Note: the PDK is modified. The flow below ran on ASAP7 with modified .lib files, in which the cells' delays, pin capacitances and power were randomly rescaled. The results are therefore not those of the original ASAP7. The other PDK files (.lef, .gds, wire RC) are unchanged.

## src/rtl/reduce_pkg.sv

```systemverilog
// Shared definitions for the pipelined reduction tree.
// Op encoding, pad identity and tree sizing helpers.
package reduce_pkg;

    localparam logic [1:0] REDUCE_AND = 2'd0;
    localparam logic [1:0] REDUCE_OR  = 2'd1;
    localparam logic [1:0] REDUCE_XOR = 2'd2;
    localparam logic [1:0] REDUCE_RSV = 2'd3;

    // Pad value that leaves the op's result unchanged; reserved runs as AND.
    function automatic logic op_identity(input logic [1:0] op);
        return !(op == REDUCE_OR || op == REDUCE_XOR);
    endfunction

    function automatic int ceil_div(input int n, input int r);
        return (n + r - 1) / r;
    endfunction

    // Width of tree level l: W_0 = n, W_l = ceil(W_(l-1) / r).
    function automatic int level_width(input int n, input int r, input int l);
        int w;
        w = n;
        for (int i = 0; i < l; i++) begin
            w = ceil_div(w, r);
        end
        return w;
    endfunction

    // ceil(log_r(n)), never below one level.
    function automatic int clog_radix(input int n, input int r);
        int w;
        int lv;
        w  = n;
        lv = 0;
        while (w > 1) begin
            w  = ceil_div(w, r);
            lv = lv + 1;
        end
        return (lv < 1) ? 1 : lv;
    endfunction

endpackage

```

## src/rtl/reduce_node.sv

```systemverilog
// One combinational tree node: RADIX inputs folded by AND/OR/XOR.
// Reserved op falls through to AND.
module reduce_node
    import reduce_pkg::*;
#(
    parameter int RADIX = 4
) (
    input  logic [1:0]       op,
    input  logic [RADIX-1:0] a,
    output logic             y
);

    // Fold the node inputs with the selected op.
    always_comb begin
        y = &a;
        unique case (op)
            REDUCE_OR:  y = |a;
            REDUCE_XOR: y = ^a;
            default:    y = &a;
        endcase
    end

endmodule

```

## src/rtl/reduce_pipe.sv

```systemverilog
// Pipelined bitwise reduction tree, one register stage per level.
// Valid/ready on both ends, bubble collapsing, synchronous flush.
module reduce_pipe
    import reduce_pkg::*;
#(
    parameter int N_INS = 64,
    parameter int RADIX = 4
) (
    input  logic             clk,
    input  logic             rst_aL,
    input  logic             in_valid,
    output logic             in_ready,
    input  logic [1:0]       in_op,
    input  logic [N_INS-1:0] in_a,
    input  logic             flush,
    output logic             out_valid,
    input  logic             out_ready,
    output logic [1:0]       out_op,
    output logic             out_y
);

    localparam int LEVELS = clog_radix(N_INS, RADIX);

    genvar l;
    generate
        for (l = 0; l < LEVELS; l++) begin : g_lvl
            localparam int WI = level_width(N_INS, RADIX, l);
            localparam int WO = level_width(N_INS, RADIX, l + 1);

            logic                src_vld;
            logic [1:0]          src_op;
            logic [WI-1:0]       src;
            logic [WO*RADIX-1:0] pad;
            logic [WO-1:0]       nxt;
            logic                nxt_ld;
            logic                ld;
            logic                vld;
            logic [1:0]          op;
            logic [WO-1:0]       q;

            if (l == 0) begin : g_src
                assign src_vld = in_valid;
                assign src_op  = in_op;
                assign src     = in_a;
            end else begin : g_src
                assign src_vld = g_lvl[l-1].vld;
                assign src_op  = g_lvl[l-1].op;
                assign src     = g_lvl[l-1].q;
            end

            if (l == LEVELS - 1) begin : g_nxt
                assign nxt_ld = out_ready;
            end else begin : g_nxt
                assign nxt_ld = g_lvl[l+1].ld;
            end

            // A stage takes new data when empty or when its content moves on.
            assign ld = !vld || nxt_ld;

            // Fill the ragged top of the level with the op's identity.
            always_comb begin
                pad           = {(WO*RADIX){op_identity(src_op)}};
                pad[WI-1:0]   = src;
            end

            for (genvar j = 0; j < WO; j++) begin : g_node
                reduce_node #(
                    .RADIX(RADIX)
                ) u_node (
                    .op(src_op),
                    .a (pad[j*RADIX +: RADIX]),
                    .y (nxt[j])
                );
            end

            // Stage register; op rides along with its partial vector.
            always_ff @(posedge clk or negedge rst_aL) begin
                if (!rst_aL) begin
                    vld <= 1'b0;
                    op  <= '0;
                    q   <= '0;
                end else if (flush) begin
                    vld <= 1'b0;
                end else if (ld) begin
                    vld <= src_vld;
                    if (src_vld) begin
                        op <= src_op;
                        q  <= nxt;
                    end
                end
            end
        end
    endgenerate

    assign in_ready  = rst_aL && g_lvl[0].ld;
    assign out_valid = g_lvl[LEVELS-1].vld;
    assign out_op    = g_lvl[LEVELS-1].op;
    assign out_y     = g_lvl[LEVELS-1].q[0];

    a_no_rsv_op: assert property (
        @(posedge clk) disable iff (!rst_aL)
        !(in_valid && in_ready && in_op == REDUCE_RSV)
    );

endmodule

```

## config.mk

```make
export PLATFORM = asap7
export DESIGN_NAME = reduce_pipe
export DESIGN_NICKNAME = d
export VERILOG_FILES = /design/src/rtl/reduce_pkg.sv /design/src/rtl/reduce_node.sv /design/src/rtl/reduce_pipe.sv
export SDC_FILE = /design/constraint.sdc
export NUM_CORES = 1
export LEC_CHECK = 0
export ABC_AREA = 1
export ABC_CLOCK_PERIOD_IN_PS = 210
export BUFFER_PORTS_ARGS = -buffer_cell BUFx2_ASAP7_75t_R
export CELL_PAD_IN_SITES_DETAIL_PLACEMENT = 1
export CELL_PAD_IN_SITES_GLOBAL_PLACEMENT = 1
export CORE_MARGIN = 1.2
export CORE_UTILIZATION = 44
export CORNER = TC
export DETAILED_ROUTE_END_ITERATION = 10
export HOLD_SLACK_MARGIN = 2.0
export PLACE_DENSITY = 0.85
export SLEW_MARGIN = 20
export SYNTH_ARGS = -nofsm -noshare
export SYNTH_HDL_FRONTEND = slang
export SYNTH_SLANG_ARGS = --single-unit
export TC_NLDM_LIB_FILES = /design/modified/asap7sc7p5t_AO_RVT_TT_nldm_211120.lib /design/modified/asap7sc7p5t_INVBUF_RVT_TT_nldm_220122.lib /design/modified/asap7sc7p5t_OA_RVT_TT_nldm_211120.lib /design/modified/asap7sc7p5t_SIMPLE_RVT_TT_nldm_211120.lib /design/modified/asap7sc7p5t_SEQ_RVT_TT_nldm_220123.lib
```

## constraint.sdc

```tcl
# times in ps, capacitances in fF
create_clock -name clk -period 210 [get_ports clk]
set_input_delay 42 -clock clk [delete_from_list [all_inputs] [get_ports clk]]
set_output_delay 42 -clock clk [all_outputs]
set_load 0.5 [all_outputs]
```

## asap7_excerpts/config.mk

```make
# Excerpt of asap7/config.mk
# The design's config.mk overrides what is set with ?=.
export DONT_USE_CELLS          = *x1p*_ASAP7* *xp*_ASAP7*
export DONT_USE_CELLS          += SDF* ICG*
export IO_PLACER_H             ?= M4
export IO_PLACER_V             ?= M5
export MIN_ROUTING_LAYER       ?= M2
export MIN_CLK_ROUTING_LAYER   ?= M4
export MAX_ROUTING_LAYER       ?= M7
```

## asap7_excerpts/tech.lef

```lef
# Excerpt of asap7/lef/asap7_tech_1x_201209.lef
LAYER M2
  TYPE ROUTING ;
  DIRECTION HORIZONTAL ;
  WIDTH 0.018 ;
  PITCH 0.045 0.036 ;
END M2
LAYER M3
  TYPE ROUTING ;
  DIRECTION VERTICAL ;
  PITCH 0.036 ;
  WIDTH 0.018 ;
END M3
LAYER M4
  TYPE ROUTING ;
  DIRECTION HORIZONTAL ;
  PITCH 0.048 ;
  WIDTH 0.024 ;
END M4
LAYER M5
  TYPE ROUTING ;
  DIRECTION VERTICAL ;
  PITCH 0.048 ;
  WIDTH 0.024 ;
END M5
LAYER M6
  TYPE ROUTING ;
  DIRECTION HORIZONTAL ;
  PITCH 0.064 ;
  WIDTH 0.032 ;
END M6
LAYER M7
  TYPE ROUTING ;
  DIRECTION VERTICAL ;
  PITCH 0.064 ;
  WIDTH 0.032 ;
  TYPE ROUTING ;
  DIRECTION VERTICAL ;
END M7
# Excerpt of asap7/lef/asap7sc7p5t_28_R_1x_220121a.lef
SITE asap7sc7p5t
  CLASS CORE ;
  SIZE 0.054 BY 0.270 ;
END asap7sc7p5t
```

## asap7_excerpts/setRC.tcl

```tcl
# Excerpt of asap7/setRC.tcl
# Resistance in kohm and capacitance in fF, per um of wire. Final timing uses extracted values instead.
set_layer_rc -layer M2 -resistance 4.62311E-02 -capacitance 1.84542E-01
set_layer_rc -layer M3 -resistance 3.63251E-02 -capacitance 1.53955E-01
set_layer_rc -layer M4 -resistance 2.03083E-02 -capacitance 1.89434E-01
set_layer_rc -layer M5 -resistance 1.93005E-02 -capacitance 1.71593E-01
set_layer_rc -layer M6 -resistance 1.18619E-02 -capacitance 1.76146E-01
set_layer_rc -layer M7 -resistance 1.25311E-02 -capacitance 1.47030E-01
set_wire_rc -signal -resistance 3.23151E-02 -capacitance 1.73323E-01
set_wire_rc -clock -resistance 5.13971E-02 -capacitance 1.44549E-01
```

## asap7_excerpts/modified/cells.lib

```liberty
/* modified .lib (not the original values) */
/* Excerpt of the modified library that the flow read. Cells: for some kinds of gate, the type with
   the most total area after synthesis of run 1. Some cells of the worst setup path after synthesis
   of run 1 are included. Some of that path's arcs have their delay table, with only the index
   points near the path's slews and loads. Where several tables fit an arc's edges, the slowest sets
   its delay; tables that set no delay on this path are left out. Further tables are examples, with
   their first few index points only. Units and nominal conditions, the same in each file, are given
   once. Other cells, attributes and tables are omitted. */
/* /design/modified/asap7sc7p5t_AO_RVT_TT_nldm_211120.lib (modified) */
library (asap7sc7p5t_AO_RVT_TT_nldm_211120) {
  delay_model : table_lookup;
  capacitive_load_unit (1,ff);
  leakage_power_unit : "1pW";
  time_unit : "1ps";
  voltage_unit : "1V";
  nom_voltage : 0.7;
  lu_table_template (delay_template_7x7_x1) {
    variable_1 : input_net_transition;
    variable_2 : total_output_net_capacitance;
  }
  cell (AOI21x1_ASAP7_75t_R) {
    area : 0.11664;
    leakage_power () {
      value : 341.52;
    }
    pin (Y) {
      direction : output;
      function : "(!A1 * !B) + (!A2 * !B)";
      timing () {
        related_pin : "A1";
        timing_sense : negative_unate;
        timing_type : combinational;
        cell_rise (delay_template_7x7_x1) {
          index_1 ("5, 10");
          index_2 ("0.36, 0.72");
          values ( \
            "8.05951, 9.56674", \
            "9.28971, 10.7826" \
          );
        }
      }
    }
    pin (A1) {
      direction : input;
      capacitance : 1.20152;
    }
    pin (A2) {
      direction : input;
      capacitance : 1.04035;
    }
    pin (B) {
      direction : input;
      capacitance : 1.22512;
    }
  }
}
/* /design/modified/asap7sc7p5t_INVBUF_RVT_TT_nldm_220122.lib (modified) */
library (asap7sc7p5t_INVBUF_RVT_TT_nldm_211120) {
  lu_table_template (delay_template_7x7_x1) {
    variable_1 : input_net_transition;
    variable_2 : total_output_net_capacitance;
  }
  cell (BUFx12f_ASAP7_75t_R) {
    area : 0.26244;
    leakage_power () {
      value : 1064.11;
    }
    pin (Y) {
      direction : output;
      function : "A";
      timing () {
        related_pin : "A";
        timing_sense : positive_unate;
        timing_type : combinational;
        cell_fall (delay_template_7x7_x1) {
          index_1 ("5, 10, 20, 40");
          index_2 ("5.76, 11.52");
          values ( \
            "16.7407, 19.172", \
            "18.665, 21.1029", \
            "22.2712, 24.7001", \
            "28.4165, 30.9256" \
          );
        }
      }
    }
    pin (A) {
      direction : input;
      capacitance : 3.39718;
    }
  }
  cell (INVx1_ASAP7_75t_R) {
    area : 0.04374;
    leakage_power () {
      value : 67.018;
    }
    pin (Y) {
      direction : output;
      function : "!A";
      timing () {
        related_pin : "A";
        timing_sense : negative_unate;
        timing_type : combinational;
        cell_rise (delay_template_7x7_x1) {
          index_1 ("5, 10, 20");
          index_2 ("0.72, 1.44, 2.88");
          values ( \
            "6.28551, 8.95554, 14.1737", \
            "7.91642, 10.5705, 15.7547", \
            "10.5498, 13.8944, 19.2598" \
          );
        }
      }
    }
    pin (A) {
      direction : input;
      capacitance : 0.719116;
    }
  }
}
/* /design/modified/asap7sc7p5t_OA_RVT_TT_nldm_211120.lib (modified) */
library (asap7sc7p5t_OA_RVT_TT_nldm_211120) {
  lu_table_template (delay_template_7x7_x1) {
    variable_1 : input_net_transition;
    variable_2 : total_output_net_capacitance;
  }
  power_lut_template (power_template_7x7_x1) {
    variable_1 : input_transition_time;
    variable_2 : total_output_net_capacitance;
  }
  cell (OAI21x1_ASAP7_75t_R) {
    area : 0.11664;
    leakage_power () {
      value : 360.018;
    }
    pin (Y) {
      direction : output;
      function : "(!A1 * !A2) + (!B)";
      timing () {
        related_pin : "B";
        timing_sense : negative_unate;
        timing_type : combinational;
        when : "(!A1 * A2)";
        cell_rise (delay_template_7x7_x1) {
          index_1 ("5, 10");
          index_2 ("0.72, 1.44");
          values ( \
            "4.88346, 6.12676", \
            "6.3101, 7.65706" \
          );
        }
      }
      internal_power () {
        related_pin : "B";
        when : "(!A1 * A2)";
        rise_power (power_template_7x7_x1) {
          index_1 ("5, 10");
          index_2 ("0.72, 1.44, 2.88");
          values ( \
            "0.608629, 0.615166, 0.625669", \
            "0.5909, 0.60274, 0.607043" \
          );
        }
      }
    }
    pin (A1) {
      direction : input;
      capacitance : 1.41275;
    }
    pin (A2) {
      direction : input;
      capacitance : 1.20967;
    }
    pin (B) {
      direction : input;
      capacitance : 1.58838;
    }
  }
}
/* /design/modified/asap7sc7p5t_SIMPLE_RVT_TT_nldm_211120.lib (modified) */
library (asap7sc7p5t_SIMPLE_RVT_TT_nldm_211120) {
  lu_table_template (delay_template_7x7_x1) {
    variable_1 : input_net_transition;
    variable_2 : total_output_net_capacitance;
  }
  power_lut_template (power_template_7x7_x1) {
    variable_1 : input_transition_time;
    variable_2 : total_output_net_capacitance;
  }
  cell (AND2x2_ASAP7_75t_R) {
    area : 0.08748;
    leakage_power () {
      value : 328.031;
    }
    pin (Y) {
      direction : output;
      function : "(A * B)";
      timing () {
        related_pin : "A";
        timing_sense : positive_unate;
        timing_type : combinational;
        cell_rise (delay_template_7x7_x1) {
          index_1 ("5, 10");
          index_2 ("1.44, 2.88");
          values ( \
            "14.7162, 17.4298", \
            "15.6335, 18.339" \
          );
        }
      }
    }
    pin (A) {
      direction : input;
      capacitance : 0.628324;
    }
    pin (B) {
      direction : input;
      capacitance : 0.684219;
    }
  }
  cell (NAND2x1_ASAP7_75t_R) {
    area : 0.08748;
    leakage_power () {
      value : 180.646;
    }
    pin (Y) {
      direction : output;
      function : "(!A) + (!B)";
      timing () {
        related_pin : "A";
        timing_sense : negative_unate;
        timing_type : combinational;
        cell_rise (delay_template_7x7_x1) {
          index_1 ("5, 10, 20");
          index_2 ("0.72, 1.44");
          values ( \
            "9.6507, 12.4074", \
            "11.246, 14.0932", \
            "14.6482, 17.4417" \
          );
        }
      }
    }
    pin (A) {
      direction : input;
      capacitance : 1.21793;
    }
    pin (B) {
      direction : input;
      capacitance : 1.21811;
    }
  }
  cell (NOR2x1_ASAP7_75t_R) {
    area : 0.08748;
    leakage_power () {
      value : 109.144;
    }
    pin (Y) {
      direction : output;
      function : "(!A * !B)";
    }
    pin (A) {
      direction : input;
      capacitance : 1.21165;
    }
    pin (B) {
      direction : input;
      capacitance : 1.23079;
    }
  }
  cell (NOR2x2_ASAP7_75t_R) {
    area : 0.1458;
    pin (Y) {
      direction : output;
      function : "(!A * !B)";
      timing () {
        related_pin : "B";
        timing_sense : negative_unate;
        timing_type : combinational;
        cell_rise (delay_template_7x7_x1) {
          index_1 ("10, 20");
          index_2 ("1.44, 2.88, 5.76");
          values ( \
            "8.2095, 10.6849, 15.4792", \
            "10.3154, 13.2883, 18.0838" \
          );
        }
        cell_fall (delay_template_7x7_x1) {
          index_1 ("10, 20");
          index_2 ("2.88, 5.76, 11.52");
          values ( \
            "9.65257, 13.6953, 21.5645", \
            "12.4043, 16.6138, 24.4336" \
          );
        }
      }
    }
    pin (A) {
      direction : input;
      capacitance : 2.33626;
    }
    pin (B) {
      direction : input;
      capacitance : 2.4815;
    }
  }
  cell (OR2x2_ASAP7_75t_R) {
    area : 0.08748;
    leakage_power () {
      value : 226.781;
    }
    pin (Y) {
      direction : output;
      function : "(A) + (B)";
      timing () {
        related_pin : "B";
        timing_sense : positive_unate;
        timing_type : combinational;
        cell_fall (delay_template_7x7_x1) {
          index_1 ("5, 10, 20");
          index_2 ("1.44, 2.88, 5.76");
          values ( \
            "14.3263, 16.4935, 20.0664", \
            "15.1822, 17.3392, 20.9266", \
            "17.2127, 19.37, 22.9605" \
          );
        }
      }
    }
    pin (A) {
      direction : input;
      capacitance : 0.587792;
    }
    pin (B) {
      direction : input;
      capacitance : 0.604086;
    }
  }
  cell (OR3x2_ASAP7_75t_R) {
    area : 0.10206;
    pin (Y) {
      direction : output;
      function : "(A) + (B) + (C)";
      timing () {
        related_pin : "C";
        timing_sense : positive_unate;
        timing_type : combinational;
        cell_fall (delay_template_7x7_x1) {
          index_1 ("5, 10, 20");
          index_2 ("1.44, 2.88, 5.76");
          values ( \
            "22.0753, 24.6883, 28.8534", \
            "22.7911, 25.4032, 29.5585", \
            "24.0608, 26.6797, 30.8561" \
          );
        }
      }
    }
    pin (A) {
      direction : input;
      capacitance : 0.686094;
    }
    pin (B) {
      direction : input;
      capacitance : 0.63929;
    }
    pin (C) {
      direction : input;
      capacitance : 0.673345;
    }
  }
  cell (TIEHIx1_ASAP7_75t_R) {
    area : 0.04374;
    leakage_power () {
      value : 1.35032;
    }
    pin (H) {
      direction : output;
      function : "1";
    }
  }
  cell (XOR2x2_ASAP7_75t_R) {
    area : 0.16038;
    leakage_power () {
      value : 459.446;
    }
    pin (Y) {
      direction : output;
      function : "(A * !B) + (!A * B)";
      timing () {
        related_pin : "A";
        timing_sense : positive_unate;
        timing_type : combinational;
        when : "!B";
        cell_rise (delay_template_7x7_x1) {
          index_1 ("5, 10");
          index_2 ("1.44, 2.88, 5.76");
          values ( \
            "14.1104, 16.5034, 20.6047", \
            "14.8493, 17.2407, 21.3419" \
          );
        }
      }
      internal_power () {
        related_pin : "B";
        when : "!A";
        rise_power (power_template_7x7_x1) {
          index_1 ("5, 10");
          index_2 ("1.44, 2.88, 5.76");
          values ( \
            "0.213904, 0.220593, 0.229145", \
            "0.210876, 0.217935, 0.226606" \
          );
        }
      }
    }
    pin (A) {
      direction : input;
      capacitance : 1.36284;
    }
    pin (B) {
      direction : input;
      capacitance : 1.43861;
    }
  }
}
/* /design/modified/asap7sc7p5t_SEQ_RVT_TT_nldm_220123.lib (modified) */
library (asap7sc7p5t_SEQ_RVT_TT_nldm_220123) {
  lu_table_template (delay_template_7x7) {
    variable_1 : input_net_transition;
    variable_2 : total_output_net_capacitance;
  }
  power_lut_template (passive_power_template_7x1) {
    variable_1 : input_transition_time;
  }
  cell (DFFASRHQNx1_ASAP7_75t_R) {
    area : 0.37908;
    leakage_power () {
      value : 750.243;
    }
    pin (QN) {
      direction : output;
      function : "IQN";
      timing () {
        related_pin : "CLK";
        timing_sense : non_unate;
        timing_type : rising_edge;
        cell_rise (delay_template_7x7) {
          index_1 ("5, 10, 20");
          index_2 ("0.72, 1.44");
          values ( \
            "29.233, 32.1894", \
            "30.2161, 33.1715", \
            "32.1287, 35.0939" \
          );
        }
      }
    }
    pin (CLK) {
      direction : input;
      capacitance : 0.569366;
      internal_power () {
        when : "(!D * !RESETN * !SETN * !QN)";
        rise_power (passive_power_template_7x1) {
          index_1 ("5, 10, 20");
          values ( \
            "0.421882, 0.417291, 0.40958" \
          );
        }
      }
    }
    pin (D) {
      direction : input;
      capacitance : 0.690865;
    }
    pin (RESETN) {
      direction : input;
      capacitance : 0.909942;
    }
    pin (SETN) {
      direction : input;
      capacitance : 1.32772;
    }
    ff (IQN,IQNN) {
      clear : "!SETN";
      clocked_on : "CLK";
      next_state : "!D";
      preset : "!RESETN";
    }
  }
}
```

Results with the modified .lib:
Use of the excerpt's cells after synthesis of run 1
instances and area
  cell type         number  area (um^2)
  DFFASRHQNx1       30      11.372
  OAI21x1           56      6.532
  XOR2x2            38      6.094
  OR2x2             56      4.899
  NOR2x1            42      3.674
  AND2x2            37      3.237
  NAND2x1           31      2.712
  AOI21x1           10      1.166
  BUFx12f           3       0.787
  INVx1             11      0.481
  NOR2x2            3       0.437
  OR3x2             1       0.102
  TIEHIx1           1       0.044
  other types (12)  56      6.532
  all cells         375     48.070

Cell delays on the worst setup path before layout of run 1
Ideal clock, no wire load.

start of the path
  kind = input to register
  input arrival = 42.0 ps

arc by arc
  cell type  pins    transitions   slew at the input (ps)  fanout  output load (fF)  cell delay (ps)  arrival at the output (ps)
  OR3x2      C -> Y  fall -> fall  0.0                     5       5.39              27.6             69.6
  NOR2x2     B -> Y  fall -> rise  17.7                    3       3.85              14.3             83.9
  NOR2x2     B -> Y  rise -> fall  19.9                    2       5.44              16.1             100.0
  BUFx12f    A -> Y  fall -> fall  21.1                    10      8.82              23.9             123.9
  BUFx12f    A -> Y  fall -> fall  11.0                    10      6.32              19.3             143.2
  OR2x2      B -> Y  fall -> fall  9.2                     1       1.59              15.3             158.5
  OAI21x1    B -> Y  fall -> rise  7.5                     1       0.69              5.5              164.0

at the end point
  arrival time = 164.0 ps
  required time = 196.9 ps
  setup slack = 32.9 ps

Results with the modified .lib:
==> metrics.cfg, run 1 <==
[outcome]
status = finished, final reports clean

[clocking]
hold_buffers = 0
clockBufferDepth = 2
htree_levels = 2
cts_inserted_buffers = 5
cts.sinks = 30
clk_latency_ps = 56
clk_pin_slew_ps = 32
post_cts_resized = 0
cts_root_buf = BUFx2
cts_tree = done

[cells_and_area]
fin_util_pct = 53.6
layout_commonest_cell = BUFx2
layout_common_cells = 80 x BUFx2, 56 x OAI21x1, 56 x OR2x2, 42 x NOR2x1, 38 x XOR2x2
drive_above_1_share_pct = 51.4
fin_nets = 557
area_delta_synth_final_pct = 18.6
antenna_cells = 0

[global_routing]
grt_first_pass_wirelength_um = 1490
track_usage_pct = 6.59
grt_overflow = 0
grt_pass1_vias = 3579
grt_max_degree = 31

[detailed_routing]
final_antenna_net_count = 0
drt_wl_total_um = 855
vias = 3236
drc = 0
wl_per_cell_um = 1.52
viasPerCell = 5.76
drt_first_iter_violations = 31
dr.pass1.iters = 2

[job]
max_cap_violations = 0

[setup_path]
worst-path-max-fanout = 2
worstSetupEndpointType = output pin
arrival_ps = 158
crit_path_max_incr_delay_ps = 39
crit_buf_inv = 1
cpMaxStageDelayCell = DFFASRHQNx1
path_class = reg -> out
critPathLaunchType = flop
required_ps = 168
crit_family = flip-flops
crit_path_cell_trace = OR3x2, OA21x2, BUFx2

[power]
p_total_w = 0.000821
leakage_nw = 78.7
powerDensity_mw_per_mm2 = 14400
ir_drop_v = 0.00687

[sta]
finClkSkew_ps = 5.46
finalWorstSetupSlack_ps = 9.89
timing.hold.ws_ps = 24.1
min_period_over_period_pct = 95.3
tightest_slew_ps = 111
rsz0062_at_grt = false
finalHoldViolCount = 0
setup_violations = 0
slew_viol_final = 0
fmax_mhz = 5000
max_slew_margin_pct = 65.2
min_period_ps = 200
tns_ps = 0

[floorplanning]
die_area_um2 = 165
core_area_um2 = 106
initial_core_util_pct = 45.2
rows = 38
ios = 76
die_h_um = 12.9
dieWidth_um = 12.9

[synth]
synth_simple_gate_area_share_pct = 35.2
synthXorXnorAreaFrac_pct = 19.4
avgSynthCellArea_um2 = 0.128
synth_area_um2 = 48.1
synthAdderAreaFrac_pct = 0
ys_ff_latch = 30
yosysWarnings = 1
synth_cell_types = 25
postSynthCellCount = 375
synth_compound_area_share_pct = 18.0
synth_comb_area_leader = simple AND/OR/NAND/NOR gates
yosysSeqAreaShare_pct = 23.7

[placed_design]
dp_slack_ps = 12.8
io_buffer_count = 75
dp_hpwl_um = 743
place.gp.congestion = 0.536

[worst_hold_path]
hold_class = in -> reg

[synth_stat cells (all sizes together)]
library cell / n / share of area [%]
OAI21: 56 / 14
TIEHI: 1 / 0.091
OR2: 56 / 10
NOR2: 45 / 8.6
AND2: 37 / 6.7
OA21: 3 / 0.64
XNOR2: 20 / 6.7
DFFASRHQN: 30 / 24
XOR2: 38 / 13
AOI21: 10 / 2.4
INV: 14 / 1.4
OR3: 9 / 1.7
AND3: 9 / 1.6
AO21: 7 / 1.3
BUF: 6 / 2.3
NAND2: 33 / 6.2
OR4: 1 / 0.21
[power breakdown]
part	leakage, nW	switching (W)	internal (W)	total, W
clock	0.510	0.0000644	0.0000310	0.0000953
combinational	64.9	0.000184	0.000225	0.000409
sequential	13.3	0.0000404	0.000277	0.000317
[worst reg2reg max path, stage by stage (launching register included)]
cell	delay (ps)
DFFASRHQNx1	39
OR3x2	25
BUFx3	24
NOR2x2	15
NOR2x2	18
BUFx6f	28
OR2x2	25
OAI21x1	6
[flip-flops by register name, indices dropped and copies added, names as in the netlist]
signal and flops:
g_lvl.q 20, g_lvl.op 4, g_lvl.vld 2, out_op 2, out_valid 1, out_y 1
[final cells by class]
type / instances / area [µm²]
Inverter: 14 / 0.671
Multi-Input combinational cell: 324 / 34.9
Fill cell: 809 / 49.4
Tap cell: 76 / 2.22
Timing Repair Buffer: 81 / 6.11
Clock buffer: 5 / 0.365
Clock inverter: 2 / 0.0875
Sequential cell: 30 / 11.4
Tie cell: 30 / 1.31
[stage by stage]
stage | instances | instance area [µm²]
final | 562 | 57.0
after global routing | 562 | 57.0
after CTS | 561 | 56.9
after detailed placement | 553 | 56.4
after global placement | 553 | 56.4
after floorplan | 404 | 49.3
[logic make-up after synthesis]
family	count (synthesis)
xor+xnor	58
flops	30
buf+inv	20
other cells	1
simple gates	190
compound gates	76
[what timing repair did]
| item | 4_1_cts | 5_1_grt |
|---|---|---|
| setup buffers | 1 | 1 |
| cloned | 0 | 0 |
| setup endpoints to repair | 1 | 1 |
| pin swaps | 0 | 1 |
[metal layers]
| metal | routed length, µm | track usage [%] |
|---|---|---|
| M6 | 0 | 0 |
| M5 | 44 | 1.91 |
| M7 | 0 | 0 |
| M4 | 63 | 2.43 |
| M3 | 434 | 14.4 |
| M2 | 313 | 13.2 |
[worst paths after layout]
check / start / endpoint / slack [ps] / depth (start not counted)
worst max-delay path: out_valid$_DFFE_PN0P_ / in_ready / 10 / 3
worst min-delay path: out_ready / out_valid$_DFFE_PN0P_ / 24 / 3
worst max register to register: out_valid$_DFFE_PN0P_ / g_lvl[0].q[15]$_DFFE_PN0P_ / 18 / 7
worst min register to register: g_lvl[0].q[11]$_DFFE_PN0P_ / g_lvl[0].q[11]$_DFFE_PN0P_ / 46 / 2
max in group asynchronous: rst_aL / g_lvl[0].q[9]$_DFFE_PN0P_ / 148 / 2
min in group asynchronous: rst_aL / g_lvl[0].vld$_DFFE_PN0P_ / 34 / 2
(Power assumes the default switching activity.)
==> run 2, diff against run 1 <==
--- a/config.mk
+++ b/config.mk
@@ -5,7 +5,6 @@
 export SDC_FILE = /design/constraint.sdc
 export NUM_CORES = 1
 export LEC_CHECK = 0
-export ABC_AREA = 1
 export ABC_CLOCK_PERIOD_IN_PS = 210
 export BUFFER_PORTS_ARGS = -buffer_cell BUFx2_ASAP7_75t_R
 export CELL_PAD_IN_SITES_DETAIL_PLACEMENT = 1
@@ -15,7 +14,7 @@
 export CORNER = TC
 export DETAILED_ROUTE_END_ITERATION = 10
 export HOLD_SLACK_MARGIN = 2.0
-export PLACE_DENSITY = 0.85
+export PLACE_DENSITY = 0.86
 export SLEW_MARGIN = 20
 export SYNTH_ARGS = -nofsm -noshare
 export SYNTH_HDL_FRONTEND = slang
Results with the modified .lib:
==> run 2 against run 1 <==
The flow now finishes with violations (negative setup slack). Synthesized cell count decreased by 17%. Final cell count decreased by 11%. Worst setup slack got worse by 11 ps. Wire length increased by 1.6%. Critical path depth increased by 3. Largest cell class unchanged.
==> metrics.cfg, run 2 <==
[sta]
setup_violations = 1  ; +1
tightest_slew_ps = 109  ; -2.21 ps
fmax_mhz = 4740  ; -5.2%
max_slew_margin_pct = 65.9  ; +0.69 points
min_period_ps = 211  ; +10.9 ps
min_period_over_period_pct = 100  ; +5.2 points
slew_viol_final = 0  ; unchanged
finalWorstSetupSlack_ps = -1.04  ; -10.9 ps
finClkSkew_ps = 4.70  ; -0.762 ps
tns_ps = -1.04  ; -1.04 ps
finalHoldViolCount = 0  ; unchanged
rsz0062_at_grt = true

[power]
ir_drop_v = 0.00536  ; -22%
powerDensity_mw_per_mm2 = 16400  ; +14%
p_total_w = 0.000883  ; +7.5%
leakage_nw = 77.4  ; -1.6%

[global_routing]
grt_pass1_vias = 3379  ; -5.6%
grt_overflow = 0  ; unchanged
track_usage_pct = 6.99  ; +0.39 points
grt_first_pass_wirelength_um = 1440  ; -3.2%
grt_max_degree = 44  ; +42%

[floorplanning]
die_area_um2 = 151  ; -8.4%
core_area_um2 = 95.5  ; -10%
rows = 36  ; -5.3%
dieWidth_um = 12.3  ; -4.3%
die_h_um = 12.3  ; -4.3%
initial_core_util_pct = 45.1  ; about the same
ios = 76  ; unchanged

[cells_and_area]
antenna_cells = 0  ; unchanged
largest_reg_flops = 20  ; unchanged
area_delta_synth_final_pct = 24.5
layout_commonest_cell = BUFx2
seqCellArea_um2 = 11.4  ; unchanged
fin_nets = 499  ; -10%
drive_above_1_share_pct = 58.3  ; +6.8 points
reg_top3 = g_lvl.q: 20 flops, g_lvl.op: 4 flops
layout_common_cells = 79 x BUFx2, 45 x XNOR2x2, 37 x OA21x2, 30 x DFFASRHQNx1, 30 x TIEHIx1
fill_cells = 718  ; -11%
fin_util_pct = 56.2  ; +2.6 points
multi_input_area_um2 = 30.1  ; -14%
largest-register = g_lvl.q

[worst_hold_path]
hold_path.startpoint = in_valid
hold_class = in -> reg

[synth]
ys_ff_latch = 30  ; unchanged
synth_top_cells_by_count = 45 x XNOR2x2, 37 x OA21x2, 30 x DFFASRHQNx1
yosys.area.top_type_share_pct = 26.4  ; +2.7 points
yosysMostFrequentCell = XNOR2x2
avgSynthCellArea_um2 = 0.139  ; +8.2%
synth-async-reset-ratio_pct = 100  ; unchanged
yosysSeqAreaShare_pct = 26.4  ; +2.7 points
synth_flop_cell = DFFASRHQNx1
synth_cell_types = 29  ; +16%
postSynthCellCount = 311  ; -17%
synth_area_um2 = 43.1  ; -10%
ys_top_cells_by_area = DFFASRHQNx1 26%, XNOR2x2 17%, OA21x2 8.8%
yosysWarnings = 1  ; unchanged
synth_top_area_cell = DFFASRHQNx1

[clocking]
clk_pin_slew_ps = 34  ; +2 ps
cts.sinks = 30  ; unchanged
cts_inserted_buffers = 5  ; unchanged
hold_buffers = 0  ; unchanged
cts_root_buf = BUFx2
clockBufferDepth = 2  ; unchanged
htree_levels = 2  ; unchanged
clk_latency_ps = 57  ; about the same
cts_tree = done

[detailed_routing]
wl_m4_um = 80  ; +27%
wl_m3_um = 427  ; -1.6%
wl_per_cell_um = 1.73  ; +14%
viasPerCell = 6.69  ; +16%
vias = 3354  ; +3.6%
top_layer = M5
final_antenna_net_count = 0  ; unchanged
wl_m2_um = 320  ; +2.2%
drt_wl_total_um = 869  ; +1.6%
drt_first_iter_violations = 50  ; +61%
dr.pass1.iters = 4  ; +2
drc = 0  ; unchanged

[setup_path]
worst-path-max-fanout = 13  ; +11
arrival_ps = 257  ; +99 ps
worstSetupEndpointType = flop
worstReg2RegStart = out_valid$_DFFE_PN0P_
startpoint = out_valid$_DFFE_PN0P_
path_class = reg -> reg
critPathLaunchType = flop
required_ps = 256  ; +88 ps

[job]
max_cap_violations = 0  ; unchanged

[placed_design]
io_buffer_count = 75  ; unchanged
place.gp.congestion = 0.541  ; +0.95%
dp_hpwl_um = 714  ; -3.9%
dp_slack_ps = -2.94  ; -15.8 ps

[outcome]
status = finished, violations left
violations = negative setup slack

[run 2: changes by cell type in the layout (fill, tap and decap cells not counted), sizes merged, moves of 17 or more]
| cell | before | now |
|---|---|---|
| AND2 | 37 | 20 |
| NOR2 | 45 | 4 |
| OA21 | 3 | 37 |
| OA211 | 0 | 20 |
| OAI21 | 56 | 0 |
| OR2 | 56 | 4 |
| XNOR2 | 20 | 45 |
| XOR2 | 38 | 20 |
[run 2: cells by family after synthesis]
logic type      after synthesis  share of synthesized area (%)
compound gates               90                           23.8
xor+xnor                     65                           24.2
buf+inv                      24                           3.68
flops                        30                           26.4
other cells                   1                          0.101
simple gates                101                           21.8
[run 2: final timing paths]
path | end | depth (start not counted) | slack, ps
max reg2reg | g_lvl[0].q[3]$_DFFE_PN0P_ | 6 | -1
min in group asynchronous | g_lvl[0].q[0]$_DFFE_PN0P_ | 2 | 32
min | g_lvl[0].vld$_DFFE_PN0P_ | 3 | 16
max | g_lvl[0].q[3]$_DFFE_PN0P_ | 6 | -1
max in group asynchronous | g_lvl[0].q[8]$_DFFE_PN0P_ | 2 | 152
min reg2reg | out_y$_DFFE_PN0P_ | 1 | 36
[run 2: stage by stage]
step / std cells / cell area (µm²) / hold WS [ps]
global route: 501 / 53.7 / 14.6
finish: 501 / 53.7 / 15.6
detailed placement: 488 / 52.4 / 37.3
floorplan: 340 / 44.4 / 29.9
global placement: 488 / 52.4 / 36.7
CTS: 497 / 53.3 / 15.3
[run 2: area by class of cell]
class / count / share of cell area [%]
repair buffers: 92 / 13.9
clock buffers: 7 / 1.28
tie cells: 30 / 2.44
inverters: 13 / 1.09
clock inverters: 1 / 0.0815
multi-input cells: 256 / 56.1
well taps: 72 / 3.91
flip-flops and latches: 30 / 21.2
[run 2: power breakdown]
part	switching [W]	total (W)	leakage, nW	internal, W
logic	0.000138	0.000405	62.1	0.000266
clock network	0.0000698	0.000132	1.05	0.0000617
registers	0.0000494	0.000346	14.2	0.000297
[run 2: repair_timing]
item,4_1_cts,5_1_grt
gates cloned,0,1
gates resized for setup,1,2
pin swaps,3,2
setup buffers,1,3
setup endpoints to repair,1,15
[run 2: worst max-delay path, cell delays in order, from the launching register on]
cell	delay (ps)
DFFASRHQNx1	46
OR4x2	31
BUFx6f	21
NAND3x2	21
BUFx6f	33
AO221x1	25
OA21x2	19
[run 2: layer usage]
| layer | up-vias | GRT usage [%] |
|---|---|---|
| M1 | 1334 | - |
| M2 | 1832 | 14.0 |
| M3 | 148 | 14.5 |
| M4 | 40 | 3.44 |
| M5 | 0 | 2.10 |
| M6 | 0 | 0 |
| M7 | - | 0 |
==> run 3, diff against run 2 <==
--- a/config.mk
+++ b/config.mk
@@ -10,11 +10,12 @@
 export CELL_PAD_IN_SITES_DETAIL_PLACEMENT = 1
 export CELL_PAD_IN_SITES_GLOBAL_PLACEMENT = 1
 export CORE_MARGIN = 1.2
-export CORE_UTILIZATION = 44
+export CORE_UTILIZATION = 45
 export CORNER = TC
+export CTS_BUF_LIST = BUFx2_ASAP7_75t_R BUFx4_ASAP7_75t_R BUFx8_ASAP7_75t_R
 export DETAILED_ROUTE_END_ITERATION = 10
 export HOLD_SLACK_MARGIN = 2.0
-export PLACE_DENSITY = 0.86
+export PLACE_DENSITY_LB_ADDON = 0.1
 export SLEW_MARGIN = 20
 export SYNTH_ARGS = -nofsm -noshare
 export SYNTH_HDL_FRONTEND = slang
Results with the modified .lib:
==> run 3 against run 2 <==
The flow still finishes with violations (negative setup slack). Die area decreased by 1.8%. Combinational power increased by 1%. Worst setup slack got worse by 15 ps. Non-clock buffer count increased by 10. Clock-buffer cell count decreased by 1. First-iteration DRC count increased by 82%. Utilization increased by 3.0 points. Sequential power about the same. Final cell count increased by 1.2%. Critical endpoint is now in_ready.
==> metrics.cfg, run 3 (synthesized netlist as in run 2, its figures left out) <==
[setup_path]
worst-path-max-fanout = 4  ; -9
worstSetupEndpointType = output pin
crit_path_cell_trace = OR4x2, BUFx6f, AND2x4, BUFx6f
crit_path_max_incr_delay_ps = 45  ; about the same
path_class = reg -> out
cpMaxStageDelayCell = DFFASRHQNx1
arrival_ps = 184  ; -73 ps
required_ps = 168  ; -88 ps
crit_family = simple AND/OR/NAND/NOR gates
crit_top_cell = BUFx6f
critPathLaunchType = flop
crit_buf_inv = 2  ; unchanged

[clocking]
clk_latency_ps = 57  ; about the same
cts_root_buf = BUFx2
clk_pin_slew_ps = 33  ; about the same
cts.sinks = 30  ; unchanged
clockBufferDepth = 2  ; unchanged
htree_levels = 2  ; unchanged
cts_inserted_buffers = 5  ; unchanged
cts_tree = done
hold_buffers = 0  ; unchanged

[floorplanning]
ios = 76  ; unchanged
core_area_um2 = 91.9  ; -3.8%
initial_core_util_pct = 47.0  ; +1.8 points
die_h_um = 12.2  ; -0.90%
die_area_um2 = 149  ; -1.8%
dieWidth_um = 12.2  ; -0.90%
rows = 35  ; -2.8%

[power]
leakage_nw = 79.1  ; +2.2%
comb_power_share_pct = 47.2  ; +1.4 points
powerDensity_mw_per_mm2 = 15900  ; -3.0%
internal_power_w = 0.000614  ; -1.8%
pwr-share-clk_pct = 12.9  ; -2.0 points
p_total_w = 0.000867  ; -1.7%
ir_drop_v = 0.00585  ; +9.0%
swShare_pct = 29.2  ; +0.051 points
power.switching_w = 0.000253  ; -1.6%
seqPwrFrac_pct = 39.9  ; +0.6 points

[cells_and_area]
antenna_cells = 0  ; unchanged
largest_reg_flops = 20  ; unchanged
drive_above_1_share_pct = 59.3  ; +0.99 points
fill_cells = 707  ; -1.5%
largest-register = g_lvl.q
fin_nets = 509  ; +2.0%
area_delta_synth_final_pct = 26.1
fin_area_um2 = 54.4  ; +1.3%
layout_common_cells = 79 x BUFx2, 45 x XNOR2x2, 37 x OA21x2, 30 x DFFASRHQNx1, 30 x TIEHIx1
layout_commonest_cell = BUFx2
reg_top3 = g_lvl.q: 20 flops, g_lvl.op: 4 flops

[detailed_routing]
wl_per_cell_um = 1.75  ; +0.75%
vias = 3330  ; -0.72%
drt_first_iter_violations = 91  ; +82%
drc = 0  ; unchanged
final_antenna_net_count = 0  ; unchanged
drt_wl_total_um = 886  ; +2.0%
dr.pass1.iters = 4  ; unchanged
viasPerCell = 6.57  ; -1.9%

[global_routing]
grt_first_pass_wirelength_um = 1460  ; +1.3%
grt_pass1_vias = 3379  ; unchanged
track_usage_pct = 7.17  ; +0.19 points
grt_overflow = 0  ; unchanged
grt_max_degree = 38  ; -14%

[sta]
finalWorstSetupSlack_ps = -16.1  ; -15.1 ps
slew_viol_final = 0  ; unchanged
setup_violations = 18  ; +17
min_period_over_period_pct = 108  ; +7.2 points
min_period_ps = 226  ; +15.1 ps
tightest_slew_ps = 115  ; +5.91 ps
finClkSkew_ps = 5.06  ; +0.357 ps
max_slew_margin_pct = 64.0  ; -1.8 points
fmax_mhz = 4420  ; -6.7%
rsz0062_at_grt = true
finalHoldViolCount = 0  ; unchanged

[placed_design]
dp_hpwl_um = 686  ; -4.0%
dp_slack_ps = 2.01  ; +4.95 ps
place.gp.congestion = 0.525  ; -2.9%
io_buffer_count = 75  ; unchanged
placed_area_um2 = 52.2  ; -0.33%

[outcome]
violations = negative setup slack
status = finished, violations left

[worst_hold_path]
hold_class = in -> reg

[job]
max_cap_violations = 0  ; unchanged

## run 3: cell types whose count changed in the layout (fill, tap and decap cells not counted), sizes merged
cell and change:
INV -1, BUF +9
## run 3: area by class of cell
cell class	instances	area, µm²	area share, %
flip-flops and latches	30	11.4	20.9
well taps	70	2.04	3.75
inverters	13	0.583	1.07
tie cells	30	1.31	2.41
multi-input cells	256	30.2	55.5
repair buffers	102	8.37	15.4
clock buffers	6	0.539	0.992
## run 3: worst register-to-register path: cells and delay by family, from the launching register on
family / cells / stage delay (ps)
simple gates: 2 / 63
flops: 1 / 45
buf+inv: 2 / 56
compound gates: 2 / 41
## run 3: what timing repair did
action	CTS	global route
endpoints found under the hold margin	0	0
setup buffers	3	9
endpoints found under the setup margin	1	17
gates cloned	0	3
gates resized for setup	4	6
pin swaps	2	1
## run 3: path summary, 6_finish.rpt
check                           cells after the start                      from  slack, ps                         end
worst max register to register                      6  g_lvl[1].vld$_DFFE_PN0P_         -7   g_lvl[0].q[7]$_DFFE_PN0P_
min in group asynchronous                           2                    rst_aL         34    g_lvl[0].vld$_DFFE_PN0P_
worst max-delay path                                4  g_lvl[1].vld$_DFFE_PN0P_        -16                    in_ready
max in group asynchronous                           2                    rst_aL        147  g_lvl[0].q[13]$_DFFE_PN0P_
worst min register to register                      1         out_y$_DFFE_PN0P_         35           out_y$_DFFE_PN0P_
worst min-delay path                                3                  in_valid         16    g_lvl[0].vld$_DFFE_PN0P_
## run 3: per-stage QoR
step | setup TNS, ps | hold WS [ps] | cells | utilization (%)
2_1_floorplan | 0 | 29.9 | 340 | -
3_3_place_gp | 0 | 36.6 | 486 | 56.9
3_5_place_dp | 0 | 36.5 | 486 | 56.9
4_1_cts | -16.4 | 13.7 | 495 | 58.0
5_1_grt | -228 | 13.0 | 507 | 59.2
6_report | -97.9 | 15.6 | 507 | 59.2
## run 3: power by group through the flow
stage / combinational (W) / sequential, W / clock (W)
final: 0.000409 / 0.000346 / 0.000112
after floorplan: 0.000327 / 0.000349 / 0
after detailed placement: 0.000400 / 0.000355 / 0
after global placement: 0.000396 / 0.000354 / 0
after global routing: 0.000425 / 0.000350 / 0.000119
after CTS: 0.000403 / 0.000347 / 0.000113
## run 3: per-layer routing
metal,wire length (µm),share of wire [%],track usage [%],vias up
M5,60,6.8,3.29,0
M1,-,-,-,1352
M2,322,36,14.3,1803
M6,0,0,0,0
M3,436,49,14.9,129
M4,66,7.4,2.47,46
M7,0,0,0,-
